$ cat src/rtl/uart_tx_fifo_feeder.sv
// Read-side feeder: pulls bytes from the async FIFO read port and hands them to the UART
// transmitter. A byte is popped only after the UART has finished sending it. A missing busy
// acknowledge aborts the attempt without a pop, so the same byte is loaded again later.
module uart_tx_fifo_feeder #(
    parameter int unsigned DW          = 8,
    parameter int unsigned ACK_TIMEOUT = 16,
    parameter int unsigned CNT_W       = 16
) (
    input  logic             clk,
    input  logic             rst,
    input  logic             enable,
    input  logic             fifo_empty,
    input  logic [DW-1:0]    fifo_rd_data,
    output logic             fifo_rd_flag,
    input  logic             tx_busy,
    output logic [DW-1:0]    tx_p_data,
    output logic             tx_data_valid,
    output logic             timeout_err,
    output logic [CNT_W-1:0] tx_count
);

    localparam logic [2:0] S_IDLE      = 3'd0;
    localparam logic [2:0] S_PRESENT   = 3'd1;
    localparam logic [2:0] S_WAIT_BUSY = 3'd2;
    localparam logic [2:0] S_WAIT_DONE = 3'd3;
    localparam logic [2:0] S_POP       = 3'd4;
    localparam logic [2:0] S_SETTLE    = 3'd5;

    // ACK_TIMEOUT is limited to 255, so an 8-bit timer always suffices
    localparam logic [7:0] TIMER_LAST = 8'(ACK_TIMEOUT - 1);

    logic [2:0]       r_state;
    logic [7:0]       r_timer;
    logic [DW-1:0]    r_p_data;
    logic             r_valid;
    logic             r_rd_flag;
    logic             r_timeout;
    logic [CNT_W-1:0] r_count;

    logic [2:0]       w_state_d;
    logic [7:0]       w_timer_d;
    logic             w_load;
    logic             w_valid_d;
    logic             w_rd_flag_d;
    logic             w_timeout_d;
    logic [CNT_W-1:0] w_count_d;

    // Next-state decode; strobes are computed one cycle early so every output is a flop
    always_comb begin
        w_state_d   = r_state;
        w_timer_d   = r_timer;
        w_load      = 1'b0;
        w_valid_d   = 1'b0;
        w_rd_flag_d = 1'b0;
        w_timeout_d = 1'b0;
        w_count_d   = r_count;
        case (r_state)
            S_IDLE: begin
                if (enable && !fifo_empty && !tx_busy) begin
                    w_state_d = S_PRESENT;
                    w_load    = 1'b1;
                    w_valid_d = 1'b1;
                end
            end
            S_PRESENT: begin
                w_state_d = S_WAIT_BUSY;
                w_timer_d = '0;
            end
            S_WAIT_BUSY: begin
                // busy takes priority over an expiring timer
                if (tx_busy) begin
                    w_state_d = S_WAIT_DONE;
                end else if (r_timer == TIMER_LAST) begin
                    w_state_d   = S_IDLE;
                    w_timeout_d = 1'b1;
                end else begin
                    w_timer_d = r_timer + 8'd1;
                end
            end
            S_WAIT_DONE: begin
                if (!tx_busy) begin
                    w_state_d   = S_POP;
                    w_rd_flag_d = 1'b1;
                end
            end
            S_POP: begin
                w_state_d = S_SETTLE;
                w_count_d = r_count + CNT_W'(1);
            end
            // one dead cycle so the FIFO empty flag reflects the pop before IDLE samples it
            S_SETTLE: w_state_d = S_IDLE;
            default:  w_state_d = S_IDLE;
        endcase
    end

    // FSM state, acknowledge timer and completed-byte counter
    always_ff @(posedge clk or negedge rst) begin
        if (!rst) begin
            r_state <= S_IDLE;
            r_timer <= '0;
            r_count <= '0;
        end else begin
            r_state <= w_state_d;
            r_timer <= w_timer_d;
            r_count <= w_count_d;
        end
    end

    // Registered outputs; the data byte is held until the next load
    always_ff @(posedge clk or negedge rst) begin
        if (!rst) begin
            r_p_data  <= '0;
            r_valid   <= 1'b0;
            r_rd_flag <= 1'b0;
            r_timeout <= 1'b0;
        end else begin
            if (w_load) begin
                r_p_data <= fifo_rd_data;
            end
            r_valid   <= w_valid_d;
            r_rd_flag <= w_rd_flag_d;
            r_timeout <= w_timeout_d;
        end
    end

    assign tx_p_data     = r_p_data;
    assign tx_data_valid = r_valid;
    assign fifo_rd_flag  = r_rd_flag;
    assign timeout_err   = r_timeout;
    assign tx_count      = r_count;

endmodule

$ cat config.mk
export PLATFORM = asap7
export DESIGN_NAME = uart_tx_fifo_feeder
export DESIGN_NICKNAME = d
export VERILOG_FILES = /design/src/rtl/uart_tx_fifo_feeder.sv
export SDC_FILE = /design/constraint.sdc
export NUM_CORES = 1
export LEC_CHECK = 0
export BUFFER_PORTS_ARGS = -buffer_cell BUFx2_ASAP7_75t_R
export CAP_MARGIN = 30
export CORE_MARGIN = 0.5
export CORE_UTILIZATION = 60
export CORNER = BC
export CTS_BUF_LIST = BUFx8_ASAP7_75t_R
export CTS_CLUSTER_DIAMETER = 8
export DETAILED_ROUTE_END_ITERATION = 16
export PLACE_DENSITY = 0.86
export SYNTH_ARGS = -nofsm -noshare
export SYNTH_HDL_FRONTEND = slang
export SYNTH_SLANG_ARGS = --single-unit
$ cat constraint.sdc
# times in ps, capacitances in fF
create_clock -name clk -period 270 [get_ports clk]
set_input_delay 27 -clock clk [delete_from_list [all_inputs] [get_ports clk]]
set_output_delay 27 -clock clk [all_outputs]
set_load 3 [all_outputs]
# Word level (Yosys, flattened, before mapping)
# Index checks and enable logic that the tools add are counted.
# totals
inputBits,13
ff_bits,38
n_memories,0
elab_cells,42
out_inout_bits,27
rom_bits,0
ram_bits,0
latch_bits,0
# op_classes
div,0
order_cmp,0
reduce_logical,8
n_mul,0
muxes,15
n_bitwise,0
shift,0
eq_ne,10
n_addsub,2
# ops
op,count
$add 16x1->16 const B,1
$mux 8,2
$pmux 8 s2,1
$pmux 3 s5,1
$mux 3,4
$add 8x1->8 const B,1
$eq 8x4->1 const B,1
$ne 2x2->1 const B,4
$mux 1,7
$eq 3x2->1 const B,2
$reduce_and 3->1,2
$eq 3x1->1 const B,1
$eq 3x3->1 const B,1
$logic_not 3->1,1
$ne 3x3->1 const B,1
$logic_and 1x1->1,2
$logic_not 1->1,2
$reduce_bool 2->1,1

# Depth between registers and ports, before layout
# Gate-level depths: netlist of run 1.
# logic_depth
ltp_word,5
ltp_mapped,6
ltp_nobuf,4

# Least setup slack after synthesis of run 1
# No wires, ideal clock.
# synth_path
kind,flip-flop to flip-flop
startpoint,register r_timer[0]
endpoint,register r_timer[1]
required_time_ps,255.1
path_slack_ps,85.2
path_stages_with_launch,5
setup_time_ps,14.9
t_arrival_ps,169.9
period_less_slack_ps,184.8
path_buffers,0
cell_sequence,DFFASRHQNx1 OR4x1 OR3x2 AOI21x1 AO221x1
# synth_between
elab_chain_cells,4
elab_cells_between_ends,7
cone_classes,add/sub: 1; eq/ne: 2; mux: 3; reduce/logical: 1
# synth_lines
item,line_no,text
"start, declared",33,logic [7:0] r_timer;
"start signal, assigned",104,r_timer <= w_timer_d;
$add 8x1->8,77,w_timer_d = r_timer + 8'd1;
$mux 8,73,end else if (r_timer == TIMER_LAST) begin
$mux 8,71,if (tx_busy) begin
$pmux 8 s2,57,case (r_state)
# Several ways; a longest one is shown, not always the timed one. The select of a mux whose other input is x is not followed.
# A chain may end at the register's enable or synchronous reset.

# Worst setup path in the final report of run 1
# layout_path
startpoint,register r_timer[0]
endpoint,register r_timer[5]
# Same word-level chain as after synthesis.

==> results.md, run 1 <==
- Status: finished clean
- Crit path required time: 293 ps
- Post-route DRC violation count: 0
- Synthesis Warnings: 1
- Number of setup violations in the final report: 0
- Final ANT Viol Nets: 0
- Num Clock Sinks: 38
- IO Port Bufs: 39
- Die X: 7.85 um
- Worst-Margin Slew: 123 ps
- Max-cap violations: 0
- Clk slew on worst S/H paths: 12 ps
- Clock latency at the later pin of the worst-skew pair: about 36 ps
- Die Ht: 7.85 um
- Syn Inst Count: 190
- ANT cells: 0
- Arrival time at the worst endpoint: approximately 220 ps
- Via count: slightly below 2000
- Total detailed-routing wirelength: 451 um
- Worst Skew: 1.81 ps
- Die area: slightly above 60 um^2
- Dpl cell area: 33.7 um^2
- Num ports: 40
- Design Area, Final: 34.8 um^2
- Drt first-iter violations: 33
- Post-CTS Hold Buffers: 0
- Vias in the first global route: 1816
- Post-Syn Area: approximately 28 um^2
- CTS tree: built
- Share of post-route cells with drive strength above 1: 29.4%
- Vias/cell: 6.19
- Hold Startpoint: fifo_rd_data[6]
- WS Path Type: register to register
- Slew Viols, Final: 0
- Routed length per instance: around 1.4 um
- Yosys cell types: 28
- CP Launch Point: r_timer[0]
- CP Capture Type: register
- RSZ-0062 raised after global routing: false
- Core area: 45.9 um^2
- Worst IR drop on VDD: 4.47 mV
- Final min period: 201 ps
- Leak pwr: 0.0160 uW
- FMAX: approximately 5000 MHz
- # Post-CTS Setup Buffers: 0
- Initial Utilization: 61.3%
- Startpoint Class: register
- Layout Nets: 281
- Sequential share of the synthesized area: about half
- GR Util All Layers: approximately a tenth
- First drt pass iteration count: 3
- Min-Delay Path Class: input pin to register
- Root buffer cell: BUFx8
- GPL Wtd Cong: about 0.52
- DP HPWL: 340 um
- Largest net degree at the start of global routing: 39
- Power Density: ~21000 mW/mm^2
- Synth Register Bits: 38
- H-tree levels: 2
- Fin. Hold Viols: 0
- CTS Buf Count: 5
- Total gr overflow: 0
- Clock tree buffer depth: 2
- Relative slew margins: 61.7%
- Critical path peak fanout: 7
- P&R area growth vs syn: 23.5%
- Avg Inst Size Synth: 0.148 um^2
- Resized cells post-CTS: 0
- First-pass GRT wire length: 779 um
- Standard-cell rows: 25
- Setup TNS: 0 ps
- Reg2reg start: r_timer[0]
- Fin crit share: roughly three quarters
## cells in the mapped netlist
cell type     n  area [um^2]
OR2x2         2        0.175
INVx1        40         1.75
TIEHIx1       1       0.0437
BUFx2         4        0.292
AO211x2       1        0.233
AND3x1        6        0.525
XNOR2x1       5        0.875
NAND2x1       3        0.262
OR3x4         1        0.131
OR3x1         9        0.787
AO21x1       13         1.14
XNOR2x2       8         1.28
NOR3x1        1        0.160
OA211x2       1        0.117
OR4x2         2        0.233
INVx2         1       0.0583
OR3x2         1        0.102
OR4x1         9        0.919
AND4x1        5        0.510
NOR2x1        4        0.350
AOI21x1       4        0.467
OAI21x1       3        0.350
AO221x1       4        0.583
DFFASRHQNx1  38         14.4
OR5x1         5        0.583
AOI22x1       2        0.292
AND2x2       16         1.40
BUFx6f        1        0.146
## final cells by class
cell class | instances | area, um^2
clock buffers | 6 | 1.05
clock inverters | 2 | 0.102
fillers | 229 | 11.1
inverters | 41 | 1.81
multi-input cells | 105 | 11.5
flip-flops and latches | 38 | 14.4
well taps | 50 | 1.46
tie cells | 38 | 1.66
repair buffers | 39 | 2.84
## cells by family (layout without fill, tap and decap cells)
family                    after synthesis  in the layout  synth area share [%]
and+or+nand+nor                        64             64                  21.8
AOI/OAI and AO/OA                      28             28                  11.3
xor gates and xnor gates               13             13                  7.66
other                                   1             38                 0.155
DFF                                    38             38                  51.1
buffers and inverters                  46             88                  7.97
## path summary, 6_finish.rpt
path	to	slack (ps)	depth (start not counted)
worst min register to register	tx_count[15]	43	2
worst min-delay path	tx_p_data[6]	4	2
worst max register to register	r_timer[5]	69	4
max in group asynchronous	tx_p_data[0]	234	1
worst max-delay path	r_timer[5]	69	4
min in group asynchronous	tx_count[2]	11	1
## per-stage QoR
step / cells / power [uW] / utilization [%] / setup slack, ps / hold WS, ps
global placement: 311 / 571 / 73.3 / 76.0 / 41.6
CTS: 319 / 747 / 75.8 / 71.9 / 3.64
floorplan: 227 / 514 / - / 85.2 / 10.1
finish: 319 / 747 / 75.8 / 69.4 / 3.74
detailed placement: 311 / 575 / 73.3 / 74.2 / 41.9
global route: 319 / 770 / 75.8 / 64.8 / 2.59
## power by group
part	switching (uW)	internal (uW)	leakage [uW]
combinational	148	135	0.0110
sequential	55.5	234	0.00400
clock	71.3	102	0.000962
total	275	472	0.0160
## per-layer routing
layer | track usage [%] | vias to the layer above | wire (um) | part of all wire (%)
M7 | 0 | - | 0 | 0
M6 | 0 | 0 | 0 | 0
M2 | 23.6 | 1072 | 159 | 35
M5 | 3.24 | 0 | 12 | 2.7
M3 | 19.4 | 146 | 220 | 49
M1 | - | 739 | - | -
M4 | 3.36 | 19 | 59 | 13
## worst max-delay path, stage by stage, from the launching register on
cell         delay (ps)
DFFASRHQNx1          56
OR4x1                46
OR3x2                38
AOI21x1              20
AO221x1              25
## sequential cells by signal, indices dropped and copies added, names as in the netlist
signal and count:
tx_count 16, fifo_rd_flag 1, tx_p_data 8, tx_data_valid 1, r_state 3, r_timer 8
timeout_err 1
## placed cells by master, fill, tap and decap left out
cell / instances
OR5x1: 5
AND4x1: 5
NOR3x1: 1
AND2x2: 16
OR2x2: 2
BUFx8: 6
OR4x2: 2
INVx2: 2
NAND2x1: 3
AO211x2: 1
XNOR2x1: 5
OR3x2: 1
OAI21x1: 3
OR3x1: 9
DFFASRHQNx1: 38
BUFx2: 39
AOI21x1: 4
AO21x1: 13
AO221x1: 4
OA211x2: 1
NOR2x1: 4
TIEHIx1: 38
INVx1: 41
OR3x4: 1
AOI22x1: 2
OR4x1: 9
AND3x1: 6
XNOR2x2: 8
(Power assumes the default switching activity.)
==> inputs of run 2 (changes only) <==
- CORE_UTILIZATION: 60 -> 52
- PLACE_DENSITY: 0.86 -> 0.79
- clock period: 270 -> 160 ps (I/O delays scaled with it)
==> run 2 against run 1 <==
  * The run now ends with hold timing, setup timing unresolved
  * Sequential power grew 52%
  * Worst setup slack got worse by 86 ps
  * Critical path depth grew 1
  * Critical path type unchanged
==> results.md, run 2 (same netlist as run 1, synthesis figures left out) <==
- Final ANT Viol Nets: 0 (unchanged)
- Total detailed-routing wirelength: 509 um (was 451 um)
- Clock power share: 21.5% (was 23.3%)
- Cell Chain, Critical Path: BUFx3 > OR4x2 > OR3x1 > OR4x1 > XNOR2x2 (was OR4x1 > OR3x2 > AOI21x1 > AO221x1)
- Drt first-iter violations: 24 (was 33)
- Vias/cell: 5.83 (was 6.19)
- Number of setup violations in the final report: 25 (was 0)
- Fin util: 73.5% (was 75.8%)
- CTS Buf Count: 5 (unchanged)
- ANT cells: 0 (unchanged)
- Die area: 69.9 um^2 (was 61.6 um^2)
- Via count: 2140 (was 1976)
- P&R area growth vs syn: 38.7% (was 23.5%)
- Sw Ratio: 35.8% (was 36.8%)
- RSZ-0062 raised after global routing: true (was false)
- Reg area: 14.4 um^2 (unchanged)
- Power Density: 36100 mW/mm^2 (was 21500 mW/mm^2)
- Footprint of the multi-input gates: 11.7 um^2 (was 11.5 um^2)
- First drt pass iteration count: 4 (was 3)
- Worst IR drop on VDD: 8.05 mV (was 4.47 mV)
- Root buffer cell: BUFx8 (unchanged)
- Crit path required time: 183 ps (was 293 ps)
- Slew Viols, Final: 0 (unchanged)
- First-pass GRT wire length: 847 um (was 779 um)
- Reg2Reg Setup Slack: -17 ps (was 69 ps)
- Worst setup margin: -16.7 ps (was 69.4 ps)
- Arrival time at the worst endpoint: 200 ps (was 223 ps)
- Share of post-route cells with drive strength above 1: 41.5% (was 29.4%)
- DP HPWL: 385 um (was 340 um)
- Clock tree buffer depth: 2 (unchanged)
- WS Path Type: register to register (unchanged)
- Critical path peak fanout: 3 (was 7)
- Num ports: 40 (unchanged)
- Most frequent cells in the layout: BUFx2 (47), INVx1 (39), DFFASRHQNx1 (38), TIEHIx1 (38), BUFx3 (35) (was INVx1 (41), BUFx2 (39), DFFASRHQNx1 (38), TIEHIx1 (38), AND2x2 (16))
- Worst Skew: 1.83 ps (was 1.81 ps)
- Max-cap violations: 0 (unchanged)
- Standard-cell rows: 27 (was 25)
- Relative slew margins: 62.1% (was 61.7%)
- Routed length per instance: 1.39 um (was 1.41 um)
- Min-Delay Path Class: input pin to asynchronous set/reset pin (was input pin to register)
- Die X: 8.36 um (was 7.85 um)
- Fin crit share: 110% (was 74.3%)
- IO Port Bufs: 39 (unchanged)
- Slowest-stage cell, CP: DFFASRHQNx1 (unchanged)
- Largest register FFs: 16 (unchanged)
- Share of power burned in registers: 31.3% (was 38.8%)
- Most common cell after layout, fill and taps aside: BUFx2 (was INVx1)
- Largest net degree at the start of global routing: 39 (unchanged)
- Max incr delay on CP: 42 ps (was 56 ps)
- Clock latency at the later pin of the worst-skew pair: 36 ps (about the same)
- Total internal power: 906 uW (was 472 uW)
- Comb pwr share: 47.2% (was 38.0%)
- H-tree levels: 2 (unchanged)
- Switch Pwr: 505 uW (was 275 uW)
- Initial Utilization: 53.0% (was 61.3%)
- Vias in the first global route: 2036 (was 1816)
- Post-route DRC violation count: 0 (unchanged)
- WHS: -0.907 ps (was 3.74 ps)
- Die Ht: 8.36 um (was 7.85 um)
- Leak pwr: 0.0215 uW (was 0.0160 uW)
- Fillcell total: 279 (was 229)
- Violated checks: hold timing, setup timing
- Status: finished with violations (was finished clean)
- Final min period: 177 ps (was 201 ps)
- Num Clock Sinks: 38 (unchanged)
- CTS tree: built (unchanged)
- GR Util All Layers: 9.69% (was 10.1%)
- Layout Nets: 325 (was 281)
- Core area: 53.1 um^2 (was 45.9 um^2)
- Total gr overflow: 0 (unchanged)
- GPL Wtd Cong: 0.520 (was 0.516)
- CP Capture Type: register (unchanged)
- Clk slew on worst S/H paths: 12 ps (about the same)
- FMAX: 5660 MHz (was 4990 MHz)
- Worst-Margin Slew: 121 ps (was 123 ps)
- Fin. Hold Viols: 3 (was 0)
- Setup TNS: -200 ps (was 0 ps)
- Startpoint Class: register (unchanged)
==> run 2: cell count changes in the layout (fill, tap and decap cells not counted), sizes merged <==
| cell | delta |
|---|---|
| BUF | +44 |
==> run 2: layer usage <==
metal / GRT usage (%) / up-vias / share of wire [%] / wire (um)
M7: 0 / - / 0 / 0
M1: - / 826 / - / -
M5: 3.24 / 0 / 2.6 / 13
M4: 2.19 / 22 / 10 / 52
M6: 0 / 0 / 0 / 0
M3: 20.7 / 137 / 52 / 263
M2: 21.1 / 1155 / 35 / 180
==> run 2: worst max-delay path, delay by kind of cell, from the launching register on <==
kind                   cells  cell delay (ps)
XOR/XNOR                   1               21
buffers and inverters      1               17
flip-flops                 1               42
AND/OR/NAND/NOR            3               82
==> run 2: power groups by stage <==
stage | Combinational [uW] | Clock (uW) | Sequential (uW)
5_1_grt | 691 | 314 | 446
3_5_place_dp | 644 | 0 | 448
2_1_floorplan | 400 | 0 | 468
6_report | 666 | 304 | 441
3_3_place_gp | 636 | 0 | 446
4_1_cts | 663 | 305 | 442
==> run 2: path summary, 6_finish.rpt <==
check | from | end | depth (start not counted)
setup / recovery | tx_count[4] | tx_count[11] | 5
hold / removal | rst | tx_count[3] | 1
setup reg to reg | tx_count[4] | tx_count[11] | 5
hold reg to reg | tx_count[15] | tx_count[15] | 2
max in group asynchronous | rst | r_timer[3] | 1
min in group clk | tx_busy | fifo_rd_flag | 3
==> run 2: through the flow <==
step / total power, uW / setup slack [ps] / hold WS [ps] / area, um^2 / cells
floorplan: 868 / -21.9 / -0.903 / 29.9 / 227
global placement: 1080 / -14.5 / 30.8 / 37.0 / 350
detailed placement: 1090 / -16.2 / 31.1 / 37.0 / 350
CTS: 1410 / -15.8 / 2.26 / 39.0 / 366
global route: 1450 / -18.6 / 3.04 / 39.1 / 367
finish: 1410 / -16.7 / -0.907 / 39.1 / 367
==> run 2: final cells by class <==
cell class                 count  share of cell area (%)
tap                           54                    4.03
tie                           38                    4.26
inverter                      41                    4.82
multi-input combinational    105                    30.0
clock inverter                 2                   0.373
sequential                    38                    36.9
timing repair buffer          83                    17.0
clock buffer                   6                    2.69
==> run 2: repair_timing <==
action / CTS / global route
hold endpoints to repair: 8 / 0
endpoints found under the setup margin: 26 / 27
gates cloned: 0 / 0
gates resized for setup: 7 / 1
pin swaps: 14 / 6
setup buffers: 0 / 1
hold buffers: 8 / 0
==> inputs of run 3 (changes only) <==
- CELL_PAD_IN_SITES_DETAIL_PLACEMENT: unset -> 1
- CELL_PAD_IN_SITES_GLOBAL_PLACEMENT: unset -> 2
- CORE_UTILIZATION: 52 -> 35
==> run 3 against run 2 <==
  * The run still ends with hold timing, setup timing unresolved
  * Critical path depth is the same
  * Sequential cell count unchanged
  * Design area rose by 2.9%
  * Worst setup slack got worse by 0.19 ps
  * First-iteration DRC count rose to 2.5 times the previous value
==> results.md, run 3 (same netlist as run 1, synthesis figures left out) <==
- Die X: 9.97 um (was 8.36 um)
- Reg area: 14.4 um^2 (unchanged)
- Buf+Inv Stages, Crit Path: 1 (unchanged)
- Core area: 79.4 um^2 (was 53.1 um^2)
- Power Density: 35100 mW/mm^2 (was 36100 mW/mm^2)
- Startpoint Class: register (unchanged)
- Critical path peak fanout: 3 (unchanged)
- Most common cell after layout, fill and taps aside: BUFx2 (unchanged)
- P&R area growth vs syn: 42.8% (was 38.7%)
- ANT cells: 0 (unchanged)
- Num Clock Sinks: 38 (unchanged)
- Routed length on M4: 29 um (was 52 um)
- Slew Viols, Final: 0 (unchanged)
- Die Ht: 9.97 um (was 8.36 um)
- Max-cap violations: 0 (unchanged)
- Drt first-iter violations: 60 (was 24)
- Crit path required time: 182 ps (was 183 ps)
- GR Util All Layers: 7.37% (was 9.69%)
- Vias/cell: 5.62 (was 5.83)
- Initial Utilization: 35.5% (was 53.0%)
- Largest net degree at the start of global routing: 39 (unchanged)
- Sw Ratio: 35.8% (about the same)
- Fin util: 50.7% (was 73.5%)
- Footprint of the multi-input gates: 11.9 um^2 (was 11.7 um^2)
- Layout Nets: 333 (was 325)
- CP Capture Type: register (unchanged)
- Worst setup margin: -16.9 ps (was -16.7 ps)
- H-tree levels: 2 (unchanged)
- Worst Skew: 1.86 ps (was 1.83 ps)
- Reg2Reg Depth: 5 (unchanged)
- Leak pwr: 0.0227 uW (was 0.0215 uW)
- Post-route DRC violation count: 0 (unchanged)
- Slowest-stage cell, CP: DFFASRHQNx1 (unchanged)
- Number of setup violations in the final report: 26 (was 25)
- Fillcell total: 591 (was 279)
- FMAX: 5650 MHz (was 5660 MHz)
- CP delay by family, top: simple AND/OR/NAND/NOR gates (unchanged)
- Clock power share: 19.3% (was 21.5%)
- Fin crit share: 111% (was 110%)
- RSZ-0062 raised after global routing: true (unchanged)
- Clock tree buffer depth: 2 (unchanged)
- Setup TNS: -258 ps (was -200 ps)
- Total gr overflow: 0 (unchanged)
- IO Port Bufs: 39 (unchanged)
- Die area: 99.4 um^2 (was 69.9 um^2)
- Num ports: 40 (unchanged)
- Share of post-route cells with drive strength above 1: 42.1% (was 41.5%)
- Worst-Margin Slew: 137 ps (was 121 ps)
- Root buffer cell: BUFx8 (unchanged)
- Relative slew margins: 57.1% (was 62.1%)
- Max incr delay on CP: 43 ps (was 42 ps)
- Min-Delay Path Class: input pin to asynchronous set/reset pin (unchanged)
- Reg2Reg Setup Slack: -17 ps (about the same)
- Clock latency at the later pin of the worst-skew pair: 36 ps (about the same)
- Switch Pwr: 504 uW (was 505 uW)
- First drt pass iteration count: 4 (unchanged)
- Violated checks: hold timing, setup timing (unchanged)
- Largest register FFs: 16 (unchanged)
- Levels on crit path: 5 (unchanged)
- CTS tree: built (unchanged)
- Share of power burned in registers: 31.1% (was 31.3%)
- Final min period: 177 ps (about the same)
- Worst IR drop on VDD: 6.65 mV (was 8.05 mV)
- Cell Chain, Critical Path: BUFx3 > OR4x2 > OR3x1 > OR3x1 > XNOR2x2 (was BUFx3 > OR4x2 > OR3x1 > OR4x1 > XNOR2x2)
- Final ANT Viol Nets: 0 (unchanged)
- WS Path Type: register to register (unchanged)
- Total detailed-routing wirelength: 563 um (was 509 um)
- DP HPWL: 419 um (was 385 um)
- Routed length per instance: 1.45 um (was 1.39 um)
- Total internal power: 906 uW (about the same)
- Comb pwr share: 49.7% (was 47.2%)
- Status: finished with violations (unchanged)
- First-pass GRT wire length: 933 um (was 847 um)
- Arrival time at the worst endpoint: 199 ps (was 200 ps)
- Standard-cell rows: 33 (was 27)
- M2 wire length: 225 um (was 180 um)
- Fin. Hold Viols: 2 (was 3)
- Vias in the first global route: 2134 (was 2036)
- Most frequent cells in the layout: BUFx2 (48), INVx1 (42), BUFx3 (40), DFFASRHQNx1 (38), TIEHIx1 (38) (was BUFx2 (47), INVx1 (39), DFFASRHQNx1 (38), TIEHIx1 (38), BUFx3 (35))
- Clk slew on worst S/H paths: 12 ps (about the same)
- GPL Wtd Cong: 0.504 (was 0.520)
- Crit path top cell by count: OR3x1
- WHS: -4.40 ps (was -0.907 ps)
- Via count: 2176 (was 2140)
- CTS Buf Count: 5 (unchanged)
- M3 WL: 288 um (was 263 um)
run 3: cell types whose count changed in the layout (fill, tap and decap cells not counted):
cell / change
INVx2: -2
BUFx8: -1
AND2x2: -4
INVx3: +1
BUFx2: +1
BUFx6f: +1
BUFx3: +5
INVx1: +3
AND2x4: +4
run 3: path summary, 6_finish.rpt:
path,from,end
max,tx_count[4],tx_count[10]
min,rst,tx_p_data[1]
max reg2reg,tx_count[4],tx_count[10]
min reg2reg,tx_count[15],tx_count[15]
max in group asynchronous,rst,tx_p_data[4]
min in group clk,fifo_rd_data[1],tx_p_data[1]
run 3: through the flow:
stage	power, uW	worst slack [ps]	instances	area, um^2	hold slack [ps]
2_1_floorplan	868	-21.9	227	29.9	-0.903
3_3_place_gp	1090	-17.6	360	37.2	30.7
3_5_place_dp	1090	-20.0	360	37.2	31.0
4_1_cts	1420	-15.6	386	40.1	3.10
5_1_grt	1460	-20.3	387	40.2	2.62
6_report	1410	-16.9	387	40.2	-4.40
run 3: what timing repair did:
item                       in CTS  in global routing
setup buffers                   9                  1
hold endpoints to repair        8                  0
resized for setup              12                  1
pin swaps                      27                  7
setup endpoints to repair      26                 29
gates cloned                    2                  0
hold buffers                    8                  0
run 3: per-layer routing:
metal,up-vias,part of all wire [%],GRT usage (%)
M7,-,0,0
M6,0,0,0
M5,0,3.6,2.65
M4,29,5.2,1.69
M3,84,51,15.5
M2,1221,40,16.1
M1,842,-,-
run 3: layout make-up:
cell class | instances | share of cell area (%)
clock buffers | 5 | 2.18
multi-input cells | 105 | 29.7
clock inverters | 3 | 0.399
flip-flops and latches | 38 | 35.8
repair buffers | 90 | 18.1
inverters | 41 | 4.64
well taps | 66 | 4.79
tie cells | 38 | 4.13
repair inverters | 1 | 0.218
run 3: power by group through the flow:
stage	clock, uW	sequential, uW	combinational (uW)
after global routing	287	442	731
after global placement	0	446	641
after floorplan	0	468	400
after CTS	277	439	704
final	271	438	700
after detailed placement	0	448	645
